**src/rtl/proc_op_pkg.sv**
```systemverilog
// Shared opcode and response encodings for the processor op sequencer.
// Decoder opcodes follow the 3-bit binary_in map; 6 and 7 are reserved.
package proc_op_pkg;

    typedef enum logic [2:0] {
        OP_RESET     = 3'd0,
        OP_WD_WRITE  = 3'd1,
        OP_WD_READ   = 3'd2,
        OP_RAM_WRITE = 3'd3,
        OP_MEM_WRITE = 3'd4,
        OP_MEM_READ  = 3'd5,
        OP_RSV6      = 3'd6,
        OP_RSV7      = 3'd7
    } op_e;

    typedef enum logic [1:0] {
        RSP_OK      = 2'd0,
        RSP_TIMEOUT = 2'd1,
        RSP_ILLEGAL = 2'd2
    } rsp_status_e;

    function automatic logic is_read(op_e op);
        return (op == OP_WD_READ) || (op == OP_MEM_READ);
    endfunction

endpackage

```
**src/rtl/op_timeout_timer.sv**
```systemverilog
// Saturating wait-cycle counter; expired flags the last allowed wait cycle.
// Counter stops at TIMEOUT so it can never wrap back into range.
module op_timeout_timer #(
    parameter int TIMEOUT = 16
) (
    input  logic clk,
    input  logic rst_n,
    input  logic clr,
    input  logic en,
    output logic expired
);

    localparam int TW = $clog2(TIMEOUT + 1);

    logic [TW-1:0] cnt_q;
    logic [TW-1:0] cnt_d;

    always_comb begin
        cnt_d = cnt_q;
        if (clr) begin
            cnt_d = '0;
        end else if (en && (cnt_q != TW'(TIMEOUT))) begin
            cnt_d = cnt_q + TW'(1);
        end
    end

    always_ff @(posedge clk or negedge rst_n) begin
        if (!rst_n) begin
            cnt_q <= '0;
        end else begin
            cnt_q <= cnt_d;
        end
    end

    assign expired = (cnt_q == TW'(TIMEOUT - 1));

endmodule

```
**src/rtl/op_sequencer.sv**
```systemverilog
// Issues one decoder operation per command, waits for the target ack
// (bounded by TIMEOUT) and returns status/read data on a response channel.
module op_sequencer
    import proc_op_pkg::*;
#(
    parameter int DW      = 8,
    parameter int TIMEOUT = 16
) (
    input  logic          clk,
    input  logic          rst_n,
    input  logic          cmd_valid,
    output logic          cmd_ready,
    input  logic [2:0]    cmd_op,
    input  logic [DW-1:0] cmd_data,
    output logic [2:0]    op_code,
    output logic          op_en,
    output logic [DW-1:0] op_wdata,
    input  logic          op_ack,
    input  logic [DW-1:0] op_rdata,
    output logic          rsp_valid,
    input  logic          rsp_ready,
    output logic [1:0]    rsp_status,
    output logic [DW-1:0] rsp_data,
    output logic          busy
);

    typedef enum logic [1:0] {
        S_IDLE,
        S_ISSUE,
        S_WAIT_ACK,
        S_RESP
    } state_e;

    state_e        state_q, state_d;
    op_e           op_q, op_d;
    logic [DW-1:0] wdata_q, wdata_d;
    rsp_status_e   status_q, status_d;
    logic [DW-1:0] rdata_q, rdata_d;
    logic          tmr_clr;
    logic          tmr_en;
    logic          tmr_expired;

    op_timeout_timer #(
        .TIMEOUT(TIMEOUT)
    ) u_timer (
        .clk    (clk),
        .rst_n  (rst_n),
        .clr    (tmr_clr),
        .en     (tmr_en),
        .expired(tmr_expired)
    );

    always_comb begin
        state_d  = state_q;
        op_d     = op_q;
        wdata_d  = wdata_q;
        status_d = status_q;
        rdata_d  = rdata_q;
        tmr_clr  = 1'b1;
        tmr_en   = 1'b0;
        unique case (state_q)
            S_IDLE: begin
                if (cmd_valid) begin
                    op_d     = op_e'(cmd_op);
                    wdata_d  = cmd_data;
                    rdata_d  = '0;
                    status_d = RSP_OK;
                    if (cmd_op >= 3'd6) begin
                        status_d = RSP_ILLEGAL;
                        state_d  = S_RESP;
                    end else begin
                        state_d = S_ISSUE;
                    end
                end
            end
            S_ISSUE: begin
                if (op_q == OP_RESET) begin
                    state_d = S_RESP;
                end else if (op_ack) begin
                    rdata_d = is_read(op_q) ? op_rdata : '0;
                    state_d = S_RESP;
                end else begin
                    state_d = S_WAIT_ACK;
                end
            end
            S_WAIT_ACK: begin
                tmr_clr = 1'b0;
                tmr_en  = 1'b1;
                // Ack takes priority over a coincident timeout.
                if (op_ack) begin
                    rdata_d = is_read(op_q) ? op_rdata : '0;
                    state_d = S_RESP;
                end else if (tmr_expired) begin
                    status_d = RSP_TIMEOUT;
                    rdata_d  = '0;
                    state_d  = S_RESP;
                end
            end
            S_RESP: begin
                if (rsp_ready) begin
                    op_d     = OP_RESET;
                    wdata_d  = '0;
                    status_d = RSP_OK;
                    rdata_d  = '0;
                    state_d  = S_IDLE;
                end
            end
            default: state_d = S_IDLE;
        endcase
    end

    always_ff @(posedge clk or negedge rst_n) begin
        if (!rst_n) begin
            state_q  <= S_IDLE;
            op_q     <= OP_RESET;
            wdata_q  <= '0;
            status_q <= RSP_OK;
            rdata_q  <= '0;
        end else begin
            state_q  <= state_d;
            op_q     <= op_d;
            wdata_q  <= wdata_d;
            status_q <= status_d;
            rdata_q  <= rdata_d;
        end
    end

    assign cmd_ready  = (state_q == S_IDLE);
    assign busy       = (state_q != S_IDLE);
    assign op_en      = (state_q == S_ISSUE);
    assign op_code    = op_q;
    assign op_wdata   = wdata_q;
    assign rsp_valid  = (state_q == S_RESP);
    assign rsp_status = status_q;
    assign rsp_data   = rdata_q;

endmodule

```
**config.mk**
```make
export PLATFORM = asap7
export DESIGN_NAME = op_sequencer
export DESIGN_NICKNAME = d
export VERILOG_FILES = /design/src/rtl/proc_op_pkg.sv /design/src/rtl/op_timeout_timer.sv /design/src/rtl/op_sequencer.sv
export SDC_FILE = /design/constraint.sdc
export NUM_CORES = 1
export LEC_CHECK = 0
export ABC_AREA = 1
export BUFFER_PORTS_ARGS = -buffer_cell BUFx2_ASAP7_75t_R
export CORE_ASPECT_RATIO = 1.5
export CORE_MARGIN = 1
export CORE_UTILIZATION = 29
export CORNER = BC
export DETAILED_ROUTE_END_ITERATION = 7
export PLACE_DENSITY_LB_ADDON = 0.08
export SLEW_MARGIN = 20
export SYNTH_ARGS = -nofsm -noshare
export SYNTH_HDL_FRONTEND = slang
export SYNTH_SLANG_ARGS = --single-unit
```
**constraint.sdc**
```tcl
# times in ps, capacitances in fF
create_clock -name clk -period 340 [get_ports clk]
set_input_delay 102 -clock clk [delete_from_list [all_inputs] [get_ports clk]]
set_output_delay 102 -clock clk [all_outputs]
set_load 2 [all_outputs]
```
**asap7_excerpts/config.mk**
```make
# Some lines of asap7/config.mk
# A value set with ?= is a default, which the design's own settings replace.
export DONT_USE_CELLS          = *x1p*_ASAP7* *xp*_ASAP7*
export DONT_USE_CELLS          += SDF* ICG*
export PLACE_DENSITY ?= 0.60
export MIN_ROUTING_LAYER       ?= M2
export MIN_CLK_ROUTING_LAYER   ?= M4
export MAX_ROUTING_LAYER       ?= M7
```
**asap7_excerpts/tech.lef**
```lef
# Some lines of asap7/lef/asap7_tech_1x_201209.lef
LAYER M2
  TYPE ROUTING ;
  DIRECTION HORIZONTAL ;
  WIDTH 0.018 ;
  PITCH 0.045 0.036 ;
END M2
LAYER M3
  TYPE ROUTING ;
  DIRECTION VERTICAL ;
  PITCH 0.036 ;
  WIDTH 0.018 ;
END M3
LAYER M4
  TYPE ROUTING ;
  DIRECTION HORIZONTAL ;
  PITCH 0.048 ;
  WIDTH 0.024 ;
END M4
LAYER M5
  TYPE ROUTING ;
  DIRECTION VERTICAL ;
  PITCH 0.048 ;
  WIDTH 0.024 ;
END M5
LAYER M6
  TYPE ROUTING ;
  DIRECTION HORIZONTAL ;
  PITCH 0.064 ;
  WIDTH 0.032 ;
END M6
LAYER M7
  TYPE ROUTING ;
  DIRECTION VERTICAL ;
  PITCH 0.064 ;
  WIDTH 0.032 ;
  TYPE ROUTING ;
  DIRECTION VERTICAL ;
END M7
# Some lines of asap7/lef/asap7sc7p5t_28_R_1x_220121a.lef
SITE asap7sc7p5t
  CLASS CORE ;
  SIZE 0.054 BY 0.270 ;
END asap7sc7p5t
```
**asap7_excerpts/setRC.tcl**
```tcl
# Some lines of asap7/setRC.tcl
# Resistance in kohm and capacitance in fF, per um of wire. Final timing uses extracted values instead.
set_layer_rc -layer M2 -resistance 4.62311E-02 -capacitance 1.84542E-01
set_layer_rc -layer M3 -resistance 3.63251E-02 -capacitance 1.53955E-01
set_layer_rc -layer M4 -resistance 2.03083E-02 -capacitance 1.89434E-01
set_layer_rc -layer M5 -resistance 1.93005E-02 -capacitance 1.71593E-01
set_layer_rc -layer M6 -resistance 1.18619E-02 -capacitance 1.76146E-01
set_layer_rc -layer M7 -resistance 1.25311E-02 -capacitance 1.47030E-01
set_wire_rc -signal -resistance 3.23151E-02 -capacitance 1.73323E-01
set_wire_rc -clock -resistance 5.13971E-02 -capacitance 1.44549E-01
```
**asap7_excerpts/cells.lib**
```liberty
/* Parts of the Liberty data used for synthesis and timing (excerpt, values as in the source).
   Cells: for some kinds of gate, the type with the most instances after synthesis of run 1. Some
   cells of the worst setup path after layout of run 1 are included. Some of that path's arcs have
   their delay table, in full. The other tables are samples, cut to their first index points. All
   files have the units and conditions of the first. Other cells, attributes and tables are omitted.
   */
/* asap7/lib/NLDM/asap7sc7p5t_INVBUF_RVT_FF_nldm_220122.lib.gz */
library (asap7sc7p5t_INVBUF_RVT_FF_nldm_211120) {
  delay_model : table_lookup;
  capacitive_load_unit (1,ff);
  leakage_power_unit : "1pW";
  time_unit : "1ps";
  voltage_unit : "1V";
  nom_temperature : 0;
  nom_voltage : 0.77;
  operating_conditions (PVT_0P77V_0C) {
    process : 1;
    temperature : 0;
    voltage : 0.77;
  }
  lu_table_template (delay_template_7x7_x1) {
    variable_1 : input_net_transition;
    variable_2 : total_output_net_capacitance;
  }
  cell (BUFx2_ASAP7_75t_R) {
    area : 0.0729;
    pin (Y) {
      direction : output;
      function : "A";
      max_capacitance : 92.16;
      timing () {
        related_pin : "A";
        timing_sense : positive_unate;
        timing_type : combinational;
        cell_rise (delay_template_7x7_x1) {
          index_1 ("5, 10, 20, 40, 80, 160, 320");
          index_2 ("1.44, 2.88, 5.76, 11.52, 23.04, 46.08, 92.16");
          values ( \
            "12.833, 15.1458, 19.2469, 27.0069, 42.2618, 72.6543, 133.354", \
            "14.375, 16.6819, 20.7855, 28.5441, 43.7948, 74.1835, 134.892", \
            "17.1077, 19.4002, 23.4934, 31.2509, 46.5124, 76.8973, 137.61", \
            "20.8177, 23.184, 27.2907, 35.1222, 50.3904, 80.7705, 141.482", \
            "25.6039, 28.1015, 32.3042, 40.0777, 55.4388, 85.8452, 146.558", \
            "31.6728, 34.398, 38.8072, 46.5747, 61.8341, 92.0182, 152.527", \
            "38.4882, 41.6179, 46.4592, 54.3858, 69.8277, 100.137, 160.306" \
          );
        }
      }
    }
    pin (A) {
      direction : input;
      capacitance : 0.577042;
    }
  }
  cell (INVx1_ASAP7_75t_R) {
    area : 0.04374;
    leakage_power () {
      value : 32.6162;
    }
    pin (Y) {
      direction : output;
      function : "!A";
      max_capacitance : 46.08;
      timing () {
        related_pin : "A";
        timing_sense : negative_unate;
        timing_type : combinational;
        cell_rise (delay_template_7x7_x1) {
          index_1 ("5, 10, 20, 40, 80, 160, 320");
          index_2 ("0.72, 1.44, 2.88, 5.76, 11.52, 23.04, 46.08");
          values ( \
            "5.14806, 7.10554, 10.9386, 18.4988, 33.611, 63.8098, 124.057", \
            "6.61307, 8.77241, 12.5882, 20.1878, 35.2695, 65.3812, 125.717", \
            "8.68634, 11.5546, 16.0743, 23.6779, 38.7117, 68.7532, 129.057", \
            "11.5826, 15.3862, 21.4407, 30.6086, 45.8807, 76.0423, 136.01", \
            "15.5679, 20.7902, 28.861, 41.2033, 59.6935, 89.9615, 149.886", \
            "21.3729, 28.3053, 39.0587, 55.8996, 80.5968, 117.616, 178.899", \
            "30.1036, 39.2435, 53.6985, 75.924, 109.691, 159.007, 233.942" \
          );
        }
      }
    }
    pin (A) {
      direction : input;
      capacitance : 0.683716;
    }
  }
}
/* asap7/lib/NLDM/asap7sc7p5t_OA_RVT_FF_nldm_211120.lib.gz */
library (asap7sc7p5t_OA_RVT_FF_nldm_211120) {
  cell (OAI21x1_ASAP7_75t_R) {
    area : 0.11664;
    leakage_power () {
      value : 91.5746;
    }
    pin (Y) {
      direction : output;
      function : "(!A1 * !A2) + (!B)";
      max_capacitance : 46.08;
    }
    pin (A1) {
      direction : input;
      capacitance : 1.23921;
    }
    pin (A2) {
      direction : input;
      capacitance : 1.07892;
    }
    pin (B) {
      direction : input;
      capacitance : 1.37889;
    }
  }
}
/* asap7/lib/NLDM/asap7sc7p5t_SIMPLE_RVT_FF_nldm_211120.lib.gz */
library (asap7sc7p5t_SIMPLE_RVT_FF_nldm_250407) {
  cell (NAND3x1_ASAP7_75t_R) {
    area : 0.16038;
    cell_leakage_power : 109.163;
    leakage_power () {
      value : 109.163;
    }
    pin (Y) {
      direction : output;
      function : "(!A) + (!B) + (!C)";
      max_capacitance : 46.08;
    }
    pin (A) {
      direction : input;
      capacitance : 1.42068;
    }
    pin (B) {
      direction : input;
      capacitance : 1.38196;
    }
    pin (C) {
      direction : input;
      capacitance : 1.33341;
    }
  }
}
/* asap7/lib/NLDM/asap7sc7p5t_SEQ_RVT_FF_nldm_220123.lib */
library (asap7sc7p5t_SEQ_RVT_FF_nldm_220123) {
  lu_table_template (delay_template_7x7) {
    variable_1 : input_net_transition;
    variable_2 : total_output_net_capacitance;
  }
  power_lut_template (passive_power_template_7x1) {
    variable_1 : input_transition_time;
  }
  cell (DFFASRHQNx1_ASAP7_75t_R) {
    area : 0.37908;
    leakage_power () {
      value : 190.671;
    }
    pin (QN) {
      direction : output;
      function : "IQN";
      max_capacitance : 46.08;
      timing () {
        related_pin : "CLK";
        timing_sense : non_unate;
        timing_type : rising_edge;
        cell_fall (delay_template_7x7) {
          index_1 ("5, 10, 20, 40, 80, 160, 320");
          index_2 ("0.72, 1.44, 2.88, 5.76, 11.52, 23.04, 46.08");
          values ( \
            "36.5224, 40.4407, 46.7566, 56.3899, 71.9257, 99.6584, 153.253", \
            "38.0546, 41.9779, 48.2945, 57.9249, 73.4601, 101.169, 154.744", \
            "40.8568, 44.7739, 51.0991, 60.73, 76.2625, 103.966, 157.508", \
            "45.0069, 48.9207, 55.2367, 64.8754, 80.4174, 108.155, 161.747", \
            "50.5199, 54.4289, 60.7485, 70.3828, 85.9414, 113.695, 167.257", \
            "57.7569, 61.6462, 67.9493, 77.5765, 93.1119, 120.851, 174.49", \
            "66.8251, 70.6945, 76.9778, 86.5942, 102.135, 129.85, 183.41" \
          );
        }
      }
    }
    pin (CLK) {
      direction : input;
      capacitance : 0.503152;
      internal_power () {
        when : "(!D * !RESETN * !SETN * !QN)";
        rise_power (passive_power_template_7x1) {
          index_1 ("5, 10");
          values ( \
            "0.3345, 0.32966" \
          );
        }
      }
    }
    pin (D) {
      direction : input;
      capacitance : 0.623429;
    }
    pin (RESETN) {
      direction : input;
      capacitance : 0.802909;
    }
    pin (SETN) {
      direction : input;
      capacitance : 1.16446;
    }
    ff (IQN,IQNN) {
      clear : "!SETN";
      clocked_on : "CLK";
      next_state : "!D";
      preset : "!RESETN";
    }
  }
}
```
The excerpt's cells in the synthesized netlist of run 1

Instances and area:

| cell             | count | area (um2) |
|---|---|---|
| INVx1            | 39    | 1.706 |
| OAI21x1          | 32    | 3.732 |
| DFFASRHQNx1      | 28    | 10.614 |
| NAND3x1          | 11    | 1.764 |
| BUFx2            | 3     | 0.219 |
| other types (18) | 61    | 6.124 |
| total            | 174   | 24.159 |

Slew, load and delay along the final worst setup path of run 1

Extracted parasitics: loads include the wires, and delays are computed at the effective capacitance, not at the whole load.

Kind: register -> output
Launch clock arrival: 40.8 ps

Arc by arc:

| cell        | timing arc | edge in and out | input wire delay (ps) | input transition (ps) | fanout | load capacitance (fF) | arc delay (ps) | output arrival (ps) |
|---|---|---|---|---|---|---|---|---|
| DFFASRHQNx1 | CLK -> QN  | rise -> fall    | 0.0                   | 21.5                  | 15     | 16.82                 | 87.1           | 127.9 |
| AND2x2      | A -> Y     | fall -> fall    | 1.5                   | 99.2                  | 4      | 3.50                  | 38.5           | 168.0 |
| INVx1       | A -> Y     | fall -> rise    | 0.2                   | 15.0                  | 1      | 0.60                  | 7.2            | 175.4 |
| BUFx2       | A -> Y     | rise -> rise    | 0.0                   | 8.1                   | 1      | 2.10                  | 14.7           | 190.2 |

Arrival: 190.4 ps
Data required time: 238.0 ps
Path slack: 47.6 ps

==> results.ini, run 1 <==
[timing]
min_period_over_period_pct=86.0
skew_ps=2.83
layout_min_cycle_time_ps=292
max_freq_mhz=3420
finalSetupViolations=0
relSlewSlack_pct=64.7
rsz0062_at_grt=no
tns_ps=0
setup_slack_ps=47.6
tightestPinTransition_ps=113
hold_viol=0
finalMaxSlewViolations=0

[synthesis]
synth_area_leaders=DFFASRHQNx1, OAI21x1, NAND3x1, INVx1, AND4x1
synth_cell_types=23
ys_ff_latch=28
ys_warn_count=1
synth_compound_area_share_pct=19.3
syn_avg_cell_area_um2=0.139
synth_top_area_share_pct=43.9
synth_comb_area_leader=simple AND/OR/NAND/NOR gates
yosys.area_share.xor_xnor_pct=1.33
ys_seq_area_share_pct=43.9
syn_area_um2=24.2
syn_inst=174
synth_adder_area_share_pct=0
synth-simple-area-share_pct=23.3
yosys.area.top_type=DFFASRHQNx1

[outcome]
status=complete, no violations

[worst_setup_path]
critPathKind=reg -> out
cp_max_fo=15
cpPeakStageDelay_ps=87
cp-end-kind=output port
start_kind=register
worst-path-buf-inv=2
crit_slowest_cell=DFFASRHQNx1
required_ps=238
crit_arrival_ps=190
crit_family=flip-flops
crit_chain=AND2x2 > INVx1 > BUFx2

[global_routing]
grt_usage_pct=4.88
gr-total-overflow=0
grt_pass1_wl_um=777
grt_start_max_net_pins=29
grt_pass1_vias=1616

[flow_run]
drv_cap=0

[route]
routedWlPerCell_um=1.49
drtPass1Iterations=3
routed-via-count=1652
first_iter_violations=27
wl_m3_um=241
drt-total-wl_um=485
ant_nets=0
post-route-drc-count=0
viasPerCell=5.07
m2Wirelength_um=186
wl_m4_um=48

[clock_tree]
cts_setup_buffers=0
cts_max_level=1
clk_path_buf_depth=2
holdBufCountCts=0
clk_latency_ps=42
cts.sinks=28
tritoncts=built
root_buffer=BUFx4
ctsResizeCount=0
cts-buffers-inserted=3
clk_pin_slew_worst_paths_ps=22

[place]
preCtsSetupSlack_ps=90.9
portBuffers=48
place.gp.congestion=0.496
dp_hpwl_um=384

[floorplan]
die_w_um=9.45
row_count=41
initial_core_util_pct=29.5
dieArea_um2=125
die_h_um=13.2
ios=49
core_area_um2=81.9

[final_layout]
num-nets-final=269
nFillCells=449
drive_above_1_share_pct=29.1
area_growth_pct=27.5
final_core_util_pct=37.6
num_antenna_cells=0

[power]
p_leak_nw=13.7
cellPowerDensity_nw_per_um2=20900
vdd_drop_max_v=0.00351

[min_path]
hold_path_class=reg -> reg

-- cells in the final DEF, fill, tap and decap left out, drive strengths merged --
cell | netlist | routed
AO21 | 2 | 2
TIEHI | 1 | 28
XOR2 | 2 | 2
OR4 | 2 | 2
AOI21 | 2 | 2
BUF | 9 | 52
OAI21 | 32 | 32
AND3 | 4 | 4
INV | 43 | 43
DFFASRHQN | 28 | 28
AND4 | 9 | 9
NOR2 | 12 | 12
AND2 | 3 | 3
OA21 | 4 | 4
NAND2 | 9 | 9
OA211 | 1 | 1
NAND3 | 11 | 11
-- cells in the mapped netlist, drive strengths merged --
library cell	n
INV	43
OAI21	32
DFFASRHQN	28
NOR2	12
NAND3	11
AND4	9
BUF	9
NAND2	9
AND3	4
OA21	4
AND2	3
AO21	2
AOI21	2
OR4	2
XOR2	2
OA211	1
TIEHI	1
-- sequential cells by signal, indices dropped and copies added (netlist names) --
name / flops
op_wdata: 8
rsp_data: 8
u_timer.cnt_q: 5
op_code: 3
rsp_status: 2
state_q: 2
-- layer usage --
metal,track usage [%],share of wire [%],vias up
M1,-,-,659
M2,10.0,38,897
M3,10.1,50,82
M4,2.39,9.9,14
M5,1.32,1.9,0
M6,0,0,0
M7,0,0,-
-- cell type report --
class | count | area, um2 | share of cell area, %
clock buffers | 4 | 0.481 | 1.56
inverters | 43 | 1.97 | 6.39
multi-input cells | 93 | 10.6 | 34.5
flip-flops and latches | 28 | 10.6 | 34.5
well taps | 82 | 2.39 | 7.77
tie cells | 28 | 1.22 | 3.98
repair buffers | 48 | 3.50 | 11.4
-- power by group --
part | internal [mW] | switching [mW]
Sequential | 0.163 | 0.0603
Clock | 0.0346 | 0.0384
Combinational | 0.124 | 0.224
Total | 0.322 | 0.323
-- kinds of logic after synthesis --
group                  Yosys count
flip-flops                      28
XOR/XNOR                         2
AND/OR/NAND/NOR                 50
AO/OA/AOI/OAI                   41
other                            1
buffers and inverters           52
-- metrics by stage --
step                instances  area, um2  power [mW]  hold WS (ps)
floorplan                 201       25.3       0.519          36.9
global placement          322       30.3       0.581          38.1
detailed placement        322       30.3       0.581          38.0
CTS                       326       30.8       0.654          38.7
global route              326       30.8       0.675          39.9
finish                    326       30.8       0.645          38.5
-- worst paths after layout --
check | startpoint | to | slack (ps) | depth (start not counted)
min in group asynchronous | rst_n | rsp_data[5] | 72 | 1
setup / recovery | state_q[0] | busy | 48 | 3
setup reg to reg | state_q[0] | rsp_status[0] | 93 | 6
hold reg to reg | rsp_status[1] | rsp_status[1] | 39 | 1
max in group asynchronous | rst_n | op_code[2] | 248 | 1
hold / removal | rsp_status[1] | rsp_status[1] | 39 | 1
(Power assumes the default switching activity.)
==> run 2: changes to the inputs <==
RECOVER_POWER = 25   (was not set)
REMOVE_ABC_BUFFERS = 1   (was not set)
==> results.ini, run 2 (synthesis gave the netlist of run 1 again) <==
[final_layout]
num-nets-final=269  ; unchanged
fin_area_um2=30.6  ; was 30.8 um2
final_cells=325  ; was 326
final_common_cell=BUFx2  ; unchanged
layout_common_cells=BUFx2, INVx1, OAI21x1, DFFASRHQNx1, TIEHIx1  ; unchanged
area_growth_pct=26.7  ; was 27.5%
num_antenna_cells=0  ; unchanged
drive_above_1_share_pct=28.8  ; was 29.1%

[route]
routedWlPerCell_um=1.49  ; about the same
post-route-drc-count=0  ; unchanged
first_iter_violations=30  ; was 27
ant_nets=0  ; unchanged
viasPerCell=5.05  ; was 5.07
drt-total-wl_um=484  ; was 485 um
drtPass1Iterations=3  ; unchanged
routed-via-count=1641  ; was 1652

[global_routing]
grt_usage_pct=5.04  ; was 4.88%
grt_pass1_wl_um=799  ; was 777 um
gr-total-overflow=0  ; unchanged
grt_pass1_vias=1652  ; was 1616
grt_start_max_net_pins=29  ; unchanged

[place]
place.gp.congestion=0.513  ; was 0.496
dp_hpwl_um=378  ; was 384 um
portBuffers=48  ; unchanged
dp.cells=322  ; unchanged
dpl_cell_area_um2=30.3  ; unchanged
preCtsSetupSlack_ps=90.3  ; was 90.9 ps

[timing]
min_period_over_period_pct=86.0  ; about the same
layout_min_cycle_time_ps=293  ; was 292 ps
setup_slack_ps=47.5  ; was 47.6 ps
skew_ps=2.09  ; was 2.83 ps
rsz0062_at_grt=no  ; unchanged
tightestPinTransition_ps=113  ; about the same
hold_viol=0  ; unchanged
finalMaxSlewViolations=0  ; unchanged
relSlewSlack_pct=64.7  ; about the same
finalSetupViolations=0  ; unchanged
tns_ps=0  ; unchanged
max_freq_mhz=3420  ; about the same

[floorplan]
die_w_um=9.45  ; unchanged
row_count=41  ; unchanged
die_h_um=13.2  ; unchanged
initial_core_util_pct=29.5  ; unchanged
ios=49  ; unchanged
core_area_um2=81.9  ; unchanged
dieArea_um2=125  ; unchanged

[worst_setup_path]
crit_family=flip-flops  ; unchanged
crit_arrival_ps=191  ; was 190 ps
worst-path-buf-inv=2  ; unchanged
start_kind=register  ; unchanged
cpPeakStageDelay_ps=87  ; about the same
cp-end-kind=output port  ; unchanged
crit_slowest_cell=DFFASRHQNx1  ; unchanged
cp_max_fo=15  ; unchanged
r2r_slack_ps=93  ; about the same
critPathKind=reg -> out  ; unchanged
required_ps=238  ; about the same
crit_chain=AND2x2 > INVx1 > BUFx2  ; unchanged

[power]
vdd_drop_max_v=0.00303  ; was 0.00351 V
cell_internal_pwr_mw=0.309  ; was 0.322 mW
seqPwrFrac_pct=35.5  ; was 34.6%
pwr-share-clk_pct=9.2  ; was 11.3%
p_switching_mw=0.318  ; was 0.323 mW
comb_power_share_pct=55.3  ; was 54.0%
sw_frac_of_total_pct=50.7  ; was 50.1%
p_leak_nw=13.5  ; was 13.7 nW
power_mw=0.627  ; was 0.645 mW
cellPowerDensity_nw_per_um2=20500  ; was 20900 nW/um2

[clock_tree]
cts_setup_buffers=0  ; unchanged
clk_path_buf_depth=2  ; unchanged
root_buffer=BUFx4  ; unchanged
holdBufCountCts=0  ; unchanged
cts-buffers-inserted=3  ; unchanged
cts.sinks=28  ; unchanged
clk_pin_slew_worst_paths_ps=21  ; was 22 ps
tritoncts=built  ; unchanged
clk_latency_ps=41  ; was 42 ps
cts_max_level=1  ; unchanged
ctsResizeCount=0  ; unchanged

[flow_run]
drv_cap=0  ; unchanged

[min_path]
hold_path_class=reg -> reg  ; unchanged

[outcome]
status=complete, no violations  ; unchanged

==> run 2: worst paths after layout <==
path	end	cells after the start	startpoint
min reg2reg	op_wdata[5]	1	op_wdata[5]
min in group asynchronous	u_timer.cnt_q[1]	1	rst_n
max reg2reg	rsp_status[0]	6	state_q[0]
max	busy	3	state_q[0]
min	op_wdata[5]	1	op_wdata[5]
max in group asynchronous	op_wdata[6]	1	rst_n
==> run 2: cell type report <==
type,instances,area (um2)
Multi-Input combinational cell,93,10.6
Timing Repair Buffer,48,3.50
Tap cell,82,2.39
Fill cell,461,51.3
Clock buffer,3,0.306
Inverter,43,1.97
Tie cell,28,1.22
Sequential cell,28,10.6
==> run 2: power groups by stage <==
| stage | logic (mW) | registers [mW] | clock network, mW |
|---|---|---|---|
| after floorplan | 0.267 | 0.219 | 0 |
| after global placement | 0.353 | 0.227 | 0 |
| after detailed placement | 0.353 | 0.227 | 0 |
| after CTS | 0.354 | 0.224 | 0.0593 |
| after global routing | 0.370 | 0.228 | 0.0623 |
| final | 0.347 | 0.223 | 0.0574 |
==> run 2: layer usage <==
layer	vias to the layer above	wire [um]	track usage, %
M5	0	18	2.21
M1	658	-	-
M2	872	186	10.4
M6	0	0	0
M4	20	49	2.43
M7	-	0	0
M3	91	228	9.83
==> run 2: stage by stage <==
| step | util [%] | hold slack [ps] |
|---|---|---|
| final | 37.4 | 38.3 |
| after global routing | 37.4 | 39.5 |
| after CTS | 37.4 | 38.6 |
| after detailed placement | 37.0 | 38.1 |
| after global placement | 37.0 | 38.0 |
| after floorplan | - | 36.9 |
==> run 2: worst register-to-register path, stage delays in order (launching register included) <==
cell,delay (ps)
DFFASRHQNx1,87
INVx2,26
NOR2x2,20
AO21x1,53
NOR2x1,27
NOR2x1,14
NOR2x1,8
